$ cat config.mk
export PLATFORM = ihp-sg13g2
export DESIGN_NAME = pwm_duty_seq
export DESIGN_NICKNAME = d
export VERILOG_FILES = /design/src/rtl/pwm_pkg.sv /design/src/rtl/pwm_seq_fifo.sv /design/src/rtl/pwm_duty_seq.sv
export SDC_FILE = /design/constraint.sdc
export NUM_CORES = 1
export LEC_CHECK = 0
export ABC_AREA = 1
export BUFFER_PORTS_ARGS = -buffer_cell sg13g2_buf_2
export CAP_MARGIN = 10
export CORE_MARGIN = 25
export CORE_UTILIZATION = 55
export CTS_CLUSTER_SIZE = 4
export DETAILED_ROUTE_END_ITERATION = 8
export HOLD_SLACK_MARGIN = 0.03
export PLACE_DENSITY = 0.76
export SKIP_CTS_REPAIR_TIMING = 1
export SYNTH_ARGS = -nofsm -noshare
export SYNTH_HDL_FRONTEND = slang
export SYNTH_HIERARCHICAL = 1
export SYNTH_SLANG_ARGS = --single-unit
$ cat constraint.sdc
create_clock -name clk_i -period 2.3 [get_ports clk_i]
set_input_delay 0.345 -clock clk_i [delete_from_list [all_inputs] [get_ports clk_i]]
set_output_delay 0.345 -clock clk_i [all_outputs]
set_load 0.01 [all_outputs]
$ cat src/rtl/pwm_pkg.sv
// Shared definitions for the PWM duty-cycle sequencer.
package pwm_pkg;

    localparam int PWM_SEQ_CH_NUM     = 4;
    localparam int PWM_SEQ_CRX_WIDTH  = 16;
    localparam int PWM_SEQ_FIFO_DEPTH = 8;
    localparam int PWM_SEQ_RPT_WIDTH  = 8;

    typedef enum logic [1:0] {
        SEQ_IDLE,
        SEQ_ARM,
        SEQ_RUN
    } pwm_seq_state_e;

endpackage

$ cat src/rtl/pwm_seq_fifo.sv
// Frame FIFO with flush; accepts push and pop together even when full.
module pwm_seq_fifo #(
    parameter int WIDTH = 64,
    parameter int DEPTH = 8
) (
    input  logic                       clk,
    input  logic                       rst_n,
    input  logic                       flush,
    input  logic                       push,
    input  logic                       pop,
    input  logic [WIDTH-1:0]           wdata,
    output logic [WIDTH-1:0]           rdata,
    output logic                       full,
    output logic                       empty,
    output logic [$clog2(DEPTH):0]     level
);

    localparam int AW = $clog2(DEPTH);
    localparam logic [AW:0] FULL_LVL = DEPTH[AW:0];

    logic [WIDTH-1:0] mem [DEPTH];
    logic [AW-1:0]    wptr;
    logic [AW-1:0]    rptr;

    assign rdata = mem[rptr];
    assign full  = (level == FULL_LVL);
    assign empty = (level == '0);

    always_ff @(posedge clk or negedge rst_n) begin
        if (!rst_n) begin
            wptr  <= '0;
            rptr  <= '0;
            level <= '0;
        end else if (flush) begin
            wptr  <= '0;
            rptr  <= '0;
            level <= '0;
        end else begin
            if (push) wptr <= wptr + 1'b1;
            if (pop)  rptr <= rptr + 1'b1;
            case ({push, pop})
                2'b10:   level <= level + 1'b1;
                2'b01:   level <= level - 1'b1;
                default: ;
            endcase
        end
    end

    // Storage needs no reset; pointers define what is valid.
    always_ff @(posedge clk) begin
        if (push && !flush) mem[wptr] <= wdata;
    end

endmodule

$ cat src/rtl/pwm_duty_seq.sv
// Duty-cycle sequencer: pops one compare frame per due PWM period boundary
// and loads all channel compare values together.
module pwm_duty_seq
    import pwm_pkg::*;
#(
    parameter int CH_NUM     = PWM_SEQ_CH_NUM,
    parameter int CRX_WIDTH  = PWM_SEQ_CRX_WIDTH,
    parameter int FIFO_DEPTH = PWM_SEQ_FIFO_DEPTH,
    parameter int RPT_WIDTH  = PWM_SEQ_RPT_WIDTH
) (
    input  logic                            clk_i,
    input  logic                            rst_n_i,
    input  logic                            en_i,
    input  logic                            loop_i,
    input  logic                            clr_i,
    input  logic [RPT_WIDTH-1:0]            rpt_i,
    input  logic                            ovf_i,
    input  logic                            wr_valid_i,
    output logic                            wr_ready_o,
    input  logic [CH_NUM*CRX_WIDTH-1:0]     wr_data_i,
    output logic [CH_NUM*CRX_WIDTH-1:0]     cr_o,
    output logic                            cr_upd_o,
    output logic [$clog2(FIFO_DEPTH):0]     level_o,
    output logic                            underrun_o,
    output logic                            busy_o
);

    localparam int FW = CH_NUM * CRX_WIDTH;

    pwm_seq_state_e       state, state_nxt;
    logic [RPT_WIDTH-1:0] rep_cnt;
    logic [FW-1:0]        head;
    logic [FW-1:0]        fifo_wdata;
    logic                 full, empty;
    logic                 due, pop, recirc, push, fifo_push;

    // A boundary is "due" when a new frame should be taken; clr_i masks it.
    assign due = en_i & ovf_i & ~clr_i &
                 ((state == SEQ_ARM) | ((state == SEQ_RUN) & (rep_cnt == '0)));
    assign pop        = due & ~empty;
    assign recirc     = loop_i & pop;
    assign wr_ready_o = ~full & ~clr_i & ~recirc;
    assign push       = wr_valid_i & wr_ready_o;
    assign fifo_push  = push | recirc;
    assign fifo_wdata = recirc ? head : wr_data_i;
    assign busy_o     = (state != SEQ_IDLE);

    pwm_seq_fifo #(
        .WIDTH (FW),
        .DEPTH (FIFO_DEPTH)
    ) u_fifo (
        .clk   (clk_i),
        .rst_n (rst_n_i),
        .flush (clr_i),
        .push  (fifo_push),
        .pop   (pop),
        .wdata (fifo_wdata),
        .rdata (head),
        .full  (full),
        .empty (empty),
        .level (level_o)
    );

    always_ff @(posedge clk_i or negedge rst_n_i) begin
        if (!rst_n_i) state <= SEQ_IDLE;
        else          state <= state_nxt;
    end

    always_comb begin
        state_nxt = state;
        if (!en_i) begin
            state_nxt = SEQ_IDLE;
        end else begin
            case (state)
                SEQ_IDLE: state_nxt = SEQ_ARM;
                SEQ_ARM:  if (pop) state_nxt = SEQ_RUN;
                SEQ_RUN:  state_nxt = SEQ_RUN;
                default:  state_nxt = SEQ_IDLE;
            endcase
        end
    end

    always_ff @(posedge clk_i or negedge rst_n_i) begin
        if (!rst_n_i) begin
            cr_o       <= '0;
            cr_upd_o   <= 1'b0;
            rep_cnt    <= '0;
            underrun_o <= 1'b0;
        end else begin
            cr_upd_o <= pop;
            if (pop) begin
                cr_o    <= head;
                rep_cnt <= rpt_i;
            end else if (!en_i) begin
                rep_cnt <= '0;
            end else if (ovf_i && !clr_i && state == SEQ_RUN && rep_cnt != '0) begin
                rep_cnt <= rep_cnt - 1'b1;
            end
            // Only a running sequencer underruns; ARM just waits for data.
            if (clr_i)
                underrun_o <= 1'b0;
            else if (due && empty && state == SEQ_RUN)
                underrun_o <= 1'b1;
        end
    end

endmodule

==> results_dict.tcl, run 1 <==
set metrics [dict create \
    clockRootBuffer "buf_16" \
    status "finished with violations" \
    ctsHtreeMaxLevel 5 \
    worst_pin_slew_ps 315.7 \
    fin_crit_sh_pct 93.01 \
    cts_tree "built" \
    drv_fanout 1 \
    fp.dieW_um 367.2 \
    yosysSeqAreaShare_pct 52.94 \
    reg2reg_depth 15 \
    rows 83 \
    mappedNetlistArea_um2 55340 \
    synthToLayoutAreaGrowth_pct 24.56 \
    end_kind "output pin" \
    hold_viol 0 \
    hold_end "rep_cnt[7]$_DFFE_PN0P_" \
    p_leak_nw 2451 \
    final.min_clock_period_ps 2139 \
    ys_top_cells_by_area "dfrbpq_1 (53%), o21ai_1 (12%), nand2_1 (5.4%)" \
    postSynthCellCount 3313 \
    power_per_cell_area_nw_per_um2 549.1 \
    grt_antenna_before_repair 0 \
    dr_wl_metal4_um 3933 \
    cts_buffers 199 \
    portBuffers 150 \
    num_vias 24820 \
    synth-main-ff-cell "dfrbpq_1" \
    cp.required_ps 1960 \
    ioPinCount 151 \
    drtIter0Drc 1377 \
    violations "fanout limit" \
    dp_hpwl_um 79670 \
    viasPerCell 5.683 \
    grt_pass1_vias 24660 \
    crit_path_start_kind "flop" \
    reg2reg_from "rep_cnt[0]$_DFFE_PN0P_" \
    syn_area_per_cell_um2 16.70 \
    yosysTopAreaCell "dfrbpq_1" \
    cap_violations 0 \
    finalClockSkew_ps 6.674 \
    path_class "flop to output pin" \
    routedWlPerCell_um 25.56 \
    metal2Wirelength_um 60480 \
    fmax_mhz 467.5 \
    gr-total-overflow 0 \
    cts.sinks 598 \
    crit_path_max_fanout 6 \
    fin_cells 4368 \
    relSlewSlack_pct 87.41 \
    antenna_cells 0 \
    r2r_setup_slack_ps 200 \
    hold_class "input pin to flop" \
    grt_max_degree 17 \
    ys_warn_count 4 \
    rsz0062_at_grt "true" \
    clock_latency_ps 400 \
    ir_worst_vdd_uv 12080 \
    fill_cells 4453 \
    gp_congestion 0.4854 \
    fin_setup_tns_ps 0 \
    clk_pin_slew_ps 20 \
    dieArea_um2 134800 \
    num_tap_cells 0 \
    synth_cell_type_count 30 \
    hold_path.startpoint "rpt_i[7]" \
    core_um2 99240 \
    dp_cells 4153 \
    ys_seq_elements 598 \
    seq_area_um2 29300 \
    die_y_um 367.2 \
    drive_above_1_share_pct 16.83 \
    drv_slew 0 \
    grt_pass1_wl_um 172200 \
    metal3_length_um 47150 \
    start_util_pct 55.76 \
    setup_viol 0 \
    multi_input_area_um2 19710 \
    wl_um 111600 \
    grt.total_usage_pct 10.59 \
    clock_path_buffers 4 \
    synth.top_cell.area_share_pct 52.94 \
    r2r-end "u_fifo/mem[7][35]$_DFFE_PP_" \
    arrival_ps 1790 \
    ant_nets 0 \
    drc 0 \
    firstDrtPassIters 5 \
    nets 4438 \
    hold_depth 3 \
]
==> synthesized netlist by cell type (4+ instances only) <==
library cell	n
a21oi_1	249
a22oi_1	11
and2_1	7
buf_1	17
buf_16	53
buf_2	67
buf_4	84
buf_8	22
dfrbpq_1	598
inv_1	260
inv_2	6
nand2_1	413
nand2_2	233
nand2b_1	218
nand3_1	113
nand3b_1	25
nor2_1	100
nor2_2	4
nor2b_1	53
nor3_1	6
o21ai_1	755
xnor2_1	5
==> metal layers <==
layer	global-route usage, %	up-vias	share of wire (%)
Metal2	26.63	11260	54
Metal1	-	12960	-
Metal4	0.3089	11	3.5
Metal3	16.44	593	42
Metal5	0	-	0.059
==> sequential cells by signal, summed over array words and instances, names as in the netlist <==
name,cells
state,2
underrun_o,1
cr_o,64
u_fifo/level,4
cr_upd_o,1
u_fifo/mem,512
u_fifo/rptr,3
rep_cnt,8
u_fifo/wptr,3
==> worst max path at each step <==
stage	start	endpoint	cells after the start
floorplan	rep_cnt[0]$_DFFE_PN0P_	u_fifo/mem[0][24]$_DFFE_PP_	17
global placement	u_fifo/rptr[1]$_DFFE_PN0P_	u_fifo/mem[6][31]$_DFFE_PP_	8
detailed placement	rep_cnt[0]$_DFFE_PN0P_	u_fifo/mem[2][40]$_DFFE_PP_	14
CTS	rep_cnt[0]$_DFFE_PN0P_	wr_ready_o	12
global route	rep_cnt[0]$_DFFE_PN0P_	wr_ready_o	12
finish	rep_cnt[0]$_DFFE_PN0P_	wr_ready_o	12
==> cell type report <==
type	instances	share of cell area [%]
clock buffers	209	13.75
clock inverters	1	0.01053
inverters	266	2.119
multi-input cells	2205	28.60
flip-flops and latches	598	42.50
tie cells	512	5.391
repair buffers	577	7.633
==> report_power, final <==
group	switching (mW)	internal, mW
logic	1.93	1.38
clock network	4.51	13.2
registers	0.596	16.3
total	7.03	30.8
==> metrics by stage <==
stage	util [%]	worst slack, ps	cell area [µm²]	hold slack, ps	total power [mW]
2_1_floorplan	-	243.3	59050	264.9	19.07
4_1_cts	69.36	-81.42	68830	55.45	37.90
5_1_grt	69.46	-51.71	68930	58.86	38.91
6_report	69.46	160.8	68930	124.2	37.85
3_3_place_gp	59.80	90.76	59340	273.3	20.07
3_5_place_dp	59.80	86.59	59340	278.1	20.20
==> critical path: stages, from the launching register on <==
cell and delay [ps]:
dfrbpq_1 200, nor2_2 100, nand3_1 110, nor3_2 100, nand3_1 110, nand2_1 70
nand3_1 110, nor2b_2 110, buf_8 120, buf_2 110, buf_2 120, nor2_1 50
buf_2 80
==> layout by cell type (no fill, tap or decap), types with 25 or more instances in the layout <==
cell type	synthesis	routed
o21ai_1	755	755
buf_16	53	209
nand2b_1	218	218
inv_1	260	259
nand3b_1	25	25
buf_4	84	31
nand2_1	413	413
buf_2	67	216
nand2_2	233	233
a21oi_1	249	249
buf_1	17	302
nand3_1	113	113
buf_8	22	28
tiehi	1	512
nor2b_1	53	52
nor2_1	100	99
dfrbpq_1	598	598
==> logic make-up (layout without fill, tap and decap cells) <==
logic type / after synthesis / after routing / share of synthesized area [%]
AOI/OAI and AO/OA: 1017 / 1017 / 16.72
xor gates and xnor gates: 5 / 5 / 0.1311
buffers and inverters: 509 / 1053 / 11.44
DFF: 598 / 598 / 52.94
muxes: 3 / 3 / 0.09836
other: 1 / 512 / 0.01311
and+or+nand+nor: 1180 / 1180 / 18.65
Power figures use the tool's default switching activity.
==> run 2: changes to the inputs <==
Clock period 2.3 ns to 2.4 ns, I/O delays scaled along.
==> run 2 against run 1 <==
Net effect:
- the flow still finishes with violations (fanout limit)
- largest cell class unchanged
- critical path type is now flop to flop
- via count grew 0.89%
- non-clock buffer count is 2 higher
- hold slack better by 31 ps
- combinational power down 3%
- core utilization fell by 0.057 points
==> results_dict.tcl, run 2 (synthesized netlist as in run 1, its figures left out) <==
set metrics [dict create \
    dp_cells 4155 \
    clock_latency_ps 400 \
    synthToLayoutAreaGrowth_pct 24.46 \
    num_vias 25040 \
    power_per_cell_area_nw_per_um2 527.6 \
    dr_wl_metal4_um 4062 \
    worst_pin_slew_ps 402.9 \
    core_um2 99240 \
    arrival_ps 2550 \
    grt.total_usage_pct 10.69 \
    grt_pass1_wl_um 173200 \
    hold_class "input pin to flop" \
    ir_worst_vdd_uv 8669 \
    fin_cells 4370 \
    final_cell_mix "o21ai_1 (755), dfrbpq_1 (597), tiehi (512), nand2_1 (412), buf_1 (309)" \
    final_common_cell "o21ai_1" \
    fin_ws_ps 106.3 \
    cts_tree "built" \
    firstDrtPassIters 5 \
    metal3_length_um 48500 \
    wl_um 113100 \
    drive_above_1_share_pct 16.70 \
    crit_path_max_fanout 8 \
    drv_slew 0 \
    reg2reg_from "rep_cnt[0]$_DFFE_PN0P_" \
    largest_reg_flops 512 \
    antenna_cells 0 \
    grt_max_degree 17 \
    clk_pin_slew_ps 20 \
    fmax_mhz 436.0 \
    die_y_um 367.2 \
    clockRootBuffer "buf_16" \
    end_kind "flop" \
    drtIter0Drc 1397 \
    clock_path_buffers 4 \
    cts.sinks 598 \
    start_util_pct 55.76 \
    fp.dieW_um 367.2 \
    routedWlPerCell_um 25.88 \
    portBuffers 150 \
    status "finished with violations" \
    ioPinCount 151 \
    finalClockSkew_ps 7.679 \
    hold_viol 0 \
    p_leak_nw 2463 \
    ctsHtreeMaxLevel 5 \
    drv_fanout 1 \
    cp.required_ps 2650 \
    hold_path.startpoint "rpt_i[7]" \
    cap_violations 0 \
    gr-total-overflow 0 \
    crit_path_start_kind "flop" \
    path_class "flop to flop" \
    nets 4440 \
    gp_congestion 0.4922 \
    top_register "u_fifo/mem" \
    drc 0 \
    violations "fanout limit" \
    rows 83 \
    ant_nets 0 \
    setup_viol 0 \
    grt_pass1_vias 24940 \
    fin_crit_sh_pct 95.57 \
    metal2Wirelength_um 60470 \
    final.min_clock_period_ps 2294 \
    dp_hpwl_um 79960 \
    utilization_pct 69.40 \
    viasPerCell 5.730 \
    cts_buffers 199 \
    num_tap_cells 0 \
    reg.largest.list "u_fifo/mem (512), cr_o (64), rep_cnt (8)" \
    critPathLaunch "rep_cnt[0]$_DFFE_PN0P_" \
    r2r_setup_slack_ps 110 \
    grt_antenna_before_repair 0 \
    dpl_worst_slack_ps 137.8 \
    dieArea_um2 134800 \
    whs_ps 154.8 \
    relSlewSlack_pct 83.93 \
]
-- run 2: changes by cell type in the layout (fill, tap and decap cells not counted), sizes merged --
cell  delta
buf      +2
-- run 2: through the flow --
step	TNS [ps]	cell area, µm²	total power [mW]
finish	0	68880	36.34
detailed placement	0	59290	19.36
global placement	0	59280	19.26
global route	-619.5	68880	37.33
floorplan	0	59050	18.27
CTS	0	68780	36.35
-- run 2: metal layers --
layer,track usage [%],vias up,share of wire [%]
Metal5,0,-,0.055
Metal4,0.1297,11,3.6
Metal3,16.86,642,43
Metal2,26.71,11420,53
Metal1,-,12970,-
-- run 2: area by class of cell --
| type | count | area, µm² |
|---|---|---|
| clock buffer | 209 | 9480 |
| sequential | 598 | 29300 |
| timing repair buffer | 579 | 5206 |
| clock inverter | 1 | 7.258 |
| tie | 512 | 3716 |
| fill | 4399 | 30370 |
| multi-input combinational | 2205 | 19710 |
| inverter | 266 | 1459 |
-- run 2: path summary, 6_finish.rpt --
path | to | cells after the start
max in group asynchronous | u_fifo/wptr[0]$_DFFE_PN0P_ | 4
min in group asynchronous | cr_o[26]$_DFFE_PN0P_ | 2
setup reg to reg | u_fifo/mem[5][47]$_DFFE_PP_ | 15
hold / removal | rep_cnt[7]$_DFFE_PN0P_ | 3
hold reg to reg | cr_o[25]$_DFFE_PN0P_ | 2
setup / recovery | u_fifo/mem[5][47]$_DFFE_PP_ | 15
-- run 2: worst max-delay path, cell delays in order, from the launching register on --
cell and delay (ps):
dfrbpq_2 190, nor2_2 80, nand3_1 120, nor3_2 180, nand3_1 160, nand2_2 60
nand3_1 130, nor2b_2 110, nand2b_1 150, nand2_1 120, nor2_2 160, nand2_2 100
buf_4 110, buf_2 150, buf_1 180, o21ai_1 150
-- run 2: power breakdown --
| part | switching (mW) | internal (mW) | total (mW) |
|---|---|---|---|
| clock network | 4.34 | 12.6 | 17.0 |
| logic | 1.88 | 1.33 | 3.21 |
| registers | 0.579 | 15.6 | 16.2 |
==> run 3: changes to the inputs <==
Settings changed: ABC_AREA 1 to 0, PLACE_DENSITY 0.76 to 0.77.
==> run 3 against run 2 <==
Net effect:
- the flow still finishes with violations (fanout limit)
- cell count decreased by 40%
- sequential power fell by 4%
- core utilization up 0.42 points
- die area shrank 5.9%
- register-to-register slack better by 60 ps
- flip-flop and latch count unchanged
- global-route usage shrank 1.3 points
- synthesized cell count is 48% lower
- wire length is 20% lower
- via count decreased by 37%
- setup slack better by 52 ps
==> results_dict.tcl, run 3 <==
set metrics [dict create \
    fill_cells 3536 \
    postSynthCellCount 1735 \
    drive_above_1_share_pct 17.49 \
    clkPwrFrac_pct 48.7 \
    reg.largest.list "u_fifo/mem (512), cr_o (64), rep_cnt (8)" \
    crit_path_max_fanout 8 \
    syn_area_per_cell_um2 29.74 \
    firstDrtPassIters 4 \
    pwr-share-seq_pct 44.9 \
    combPwrFrac_pct 6.3 \
    reg2reg_from "rep_cnt[3]$_DFFE_PN0P_" \
    power_switching_mw 5.646 \
    top_register "u_fifo/mem" \
    yosysSeqAreaShare_pct 56.78 \
    synth_commonest_cells "mux2_1 (711), dfrbpq_1 (598), mux4_1 (128)" \
    cap_violations 0 \
    ctsHtreeMaxLevel 5 \
    finalClockSkew_ps 14.88 \
    grt_pass1_wl_um 138100 \
    ioPinCount 151 \
    ys_seq_elements 598 \
    ant_nets 0 \
    largest_reg_flops 512 \
    ir_worst_vdd_uv 22900 \
    mappedNetlistArea_um2 51600 \
    setup_viol 0 \
    rows 80 \
    yosysMostFrequentCell "mux2_1" \
    dp_cells 2409 \
    ys_warn_count 4 \
    grt_pass1_vias 18060 \
    synth.top_cell.area_share_pct 56.78 \
    final_common_cell "mux2_1" \
    drtIter0Drc 623 \
    arrival_ps 1880 \
    seq_area_um2 29300 \
    wl_um 90880 \
    drv_slew 0 \
    ys_top_cells_by_area "dfrbpq_1 (57%), mux2_1 (25%), mux4_1 (9.5%)" \
    switching_share_pct 16.25 \
    crit_path_start_kind "flop" \
    synth_cell_type_count 33 \
    fin_setup_tns_ps 0 \
    hold_path.startpoint "rpt_i[3]" \
    viasPerCell 5.985 \
    status "finished with violations" \
    drv_fanout 1 \
    end_kind "output pin" \
    fmax_mhz 446.2 \
    cts_tree "built" \
    clockRootBuffer "buf_16" \
    die_y_um 356.3 \
    grt_max_degree 17 \
    dp_hpwl_um 64620 \
    dieArea_um2 126900 \
    rsz0062_at_grt "false" \
    clk_pin_slew_ps 20 \
    path_class "flop to output pin" \
    cp.required_ps 2040 \
    relSlewSlack_pct 82.70 \
    cts.sinks 598 \
    fin_cells 2619 \
    hold_class "input pin to flop" \
    gp_congestion 0.5143 \
    yosysTopAreaCell "dfrbpq_1" \
    cellInternalPower_mw 29.10 \
    nets 2689 \
    num_tap_cells 0 \
    multi_input_area_um2 18900 \
    p_leak_nw 2366 \
    cts_buffers 199 \
    synthToLayoutAreaGrowth_pct 25.12 \
    start_util_pct 55.80 \
    grt_antenna_before_repair 0 \
    portBuffers 150 \
    violations "fanout limit" \
    synth-main-ff-cell "dfrbpq_1" \
    whs_ps 152.9 \
    gr-total-overflow 0 \
    fin_total_pwr_mw 34.75 \
    critPathLaunch "rep_cnt[3]$_DFFE_PN0P_" \
    fin_crit_sh_pct 93.39 \
    worst_pin_slew_ps 433.9 \
    final.min_clock_period_ps 2241 \
    antenna_cells 0 \
    num_vias 15680 \
    final_cell_mix "mux2_1 (711), dfrbpq_1 (598), tiehi (512), buf_2 (219), buf_16 (209)" \
    grt.total_usage_pct 9.350 \
    power_per_cell_area_nw_per_um2 538.3 \
    hold_viol 0 \
    clock_path_buffers 4 \
    drc 0 \
    core_um2 92460 \
    clock_latency_ps 410 \
    fp.dieW_um 356.3 \
    routedWlPerCell_um 34.70 \
]
[run 3: power groups by stage]
stage | Combinational (mW) | Sequential (mW) | Clock [mW]
after floorplan | 1.49 | 15.6 | 0
after global placement | 2.15 | 15.6 | 0
after detailed placement | 2.18 | 15.7 | 0
after CTS | 2.22 | 15.6 | 17.0
after global routing | 2.41 | 15.7 | 17.5
final | 2.20 | 15.6 | 16.9
[run 3: metal layers]
metal	up-vias	wire, µm	global-route usage [%]
Metal4	6	1156	0.1193
Metal2	7298	47210	21.98
Metal5	-	12	0
Metal1	8250	-	-
Metal3	121	42510	15.87
[run 3: kinds of logic (layout without fill, tap and decap cells)]
group,count (synthesis),after routing,synth area share (%)
flops,598,598,56.78
simple gates,81,81,1.565
compound gates,15,15,0.2742
buf+inv,189,562,6.579
other cells,1,512,0.01407
mux,839,839,34.45
xor+xnor,12,12,0.3376
[run 3: area by class of cell]
cell class | instances | share of cell area (%)
clock buffer | 209 | 14.68
clock inverter | 1 | 0.01124
inverter | 7 | 0.05902
multi-input combinational | 947 | 29.28
sequential | 598 | 45.38
tie | 512 | 5.756
timing repair buffer | 345 | 4.837
[run 3: worst max-delay path: stages, from the launching register on]
cell	delay (ps)
dfrbpq_1	210
or4_1	250
nor4_1	220
o21ai_1	150
nor2_2	140
buf_4	190
buf_2	170
nor2b_1	60
buf_2	90
[run 3: final timing paths]
kind	slack, ps	depth (start not counted)	endpoint
setup / recovery	160	8	wr_ready_o
hold / removal	150	3	rep_cnt[3]$_DFFE_PN0P_
setup reg to reg	170	10	u_fifo/mem[3][34]$_DFFE_PP_
hold reg to reg	310	1	cr_o[63]$_DFFE_PN0P_
max in group asynchronous	1460	3	rep_cnt[2]$_DFFE_PN0P_
min in group asynchronous	490	2	cr_o[1]$_DFFE_PN0P_
[run 3: through the flow]
step                      area, µm²  util, %  worst slack [ps]
after CTS                     64560    69.82             24.95
after floorplan               55310        -             312.9
final                         64560    69.82             158.7
after detailed placement      55070    59.56             101.6
after global routing          64560    69.82             4.224
after global placement        55070    59.56             139.8
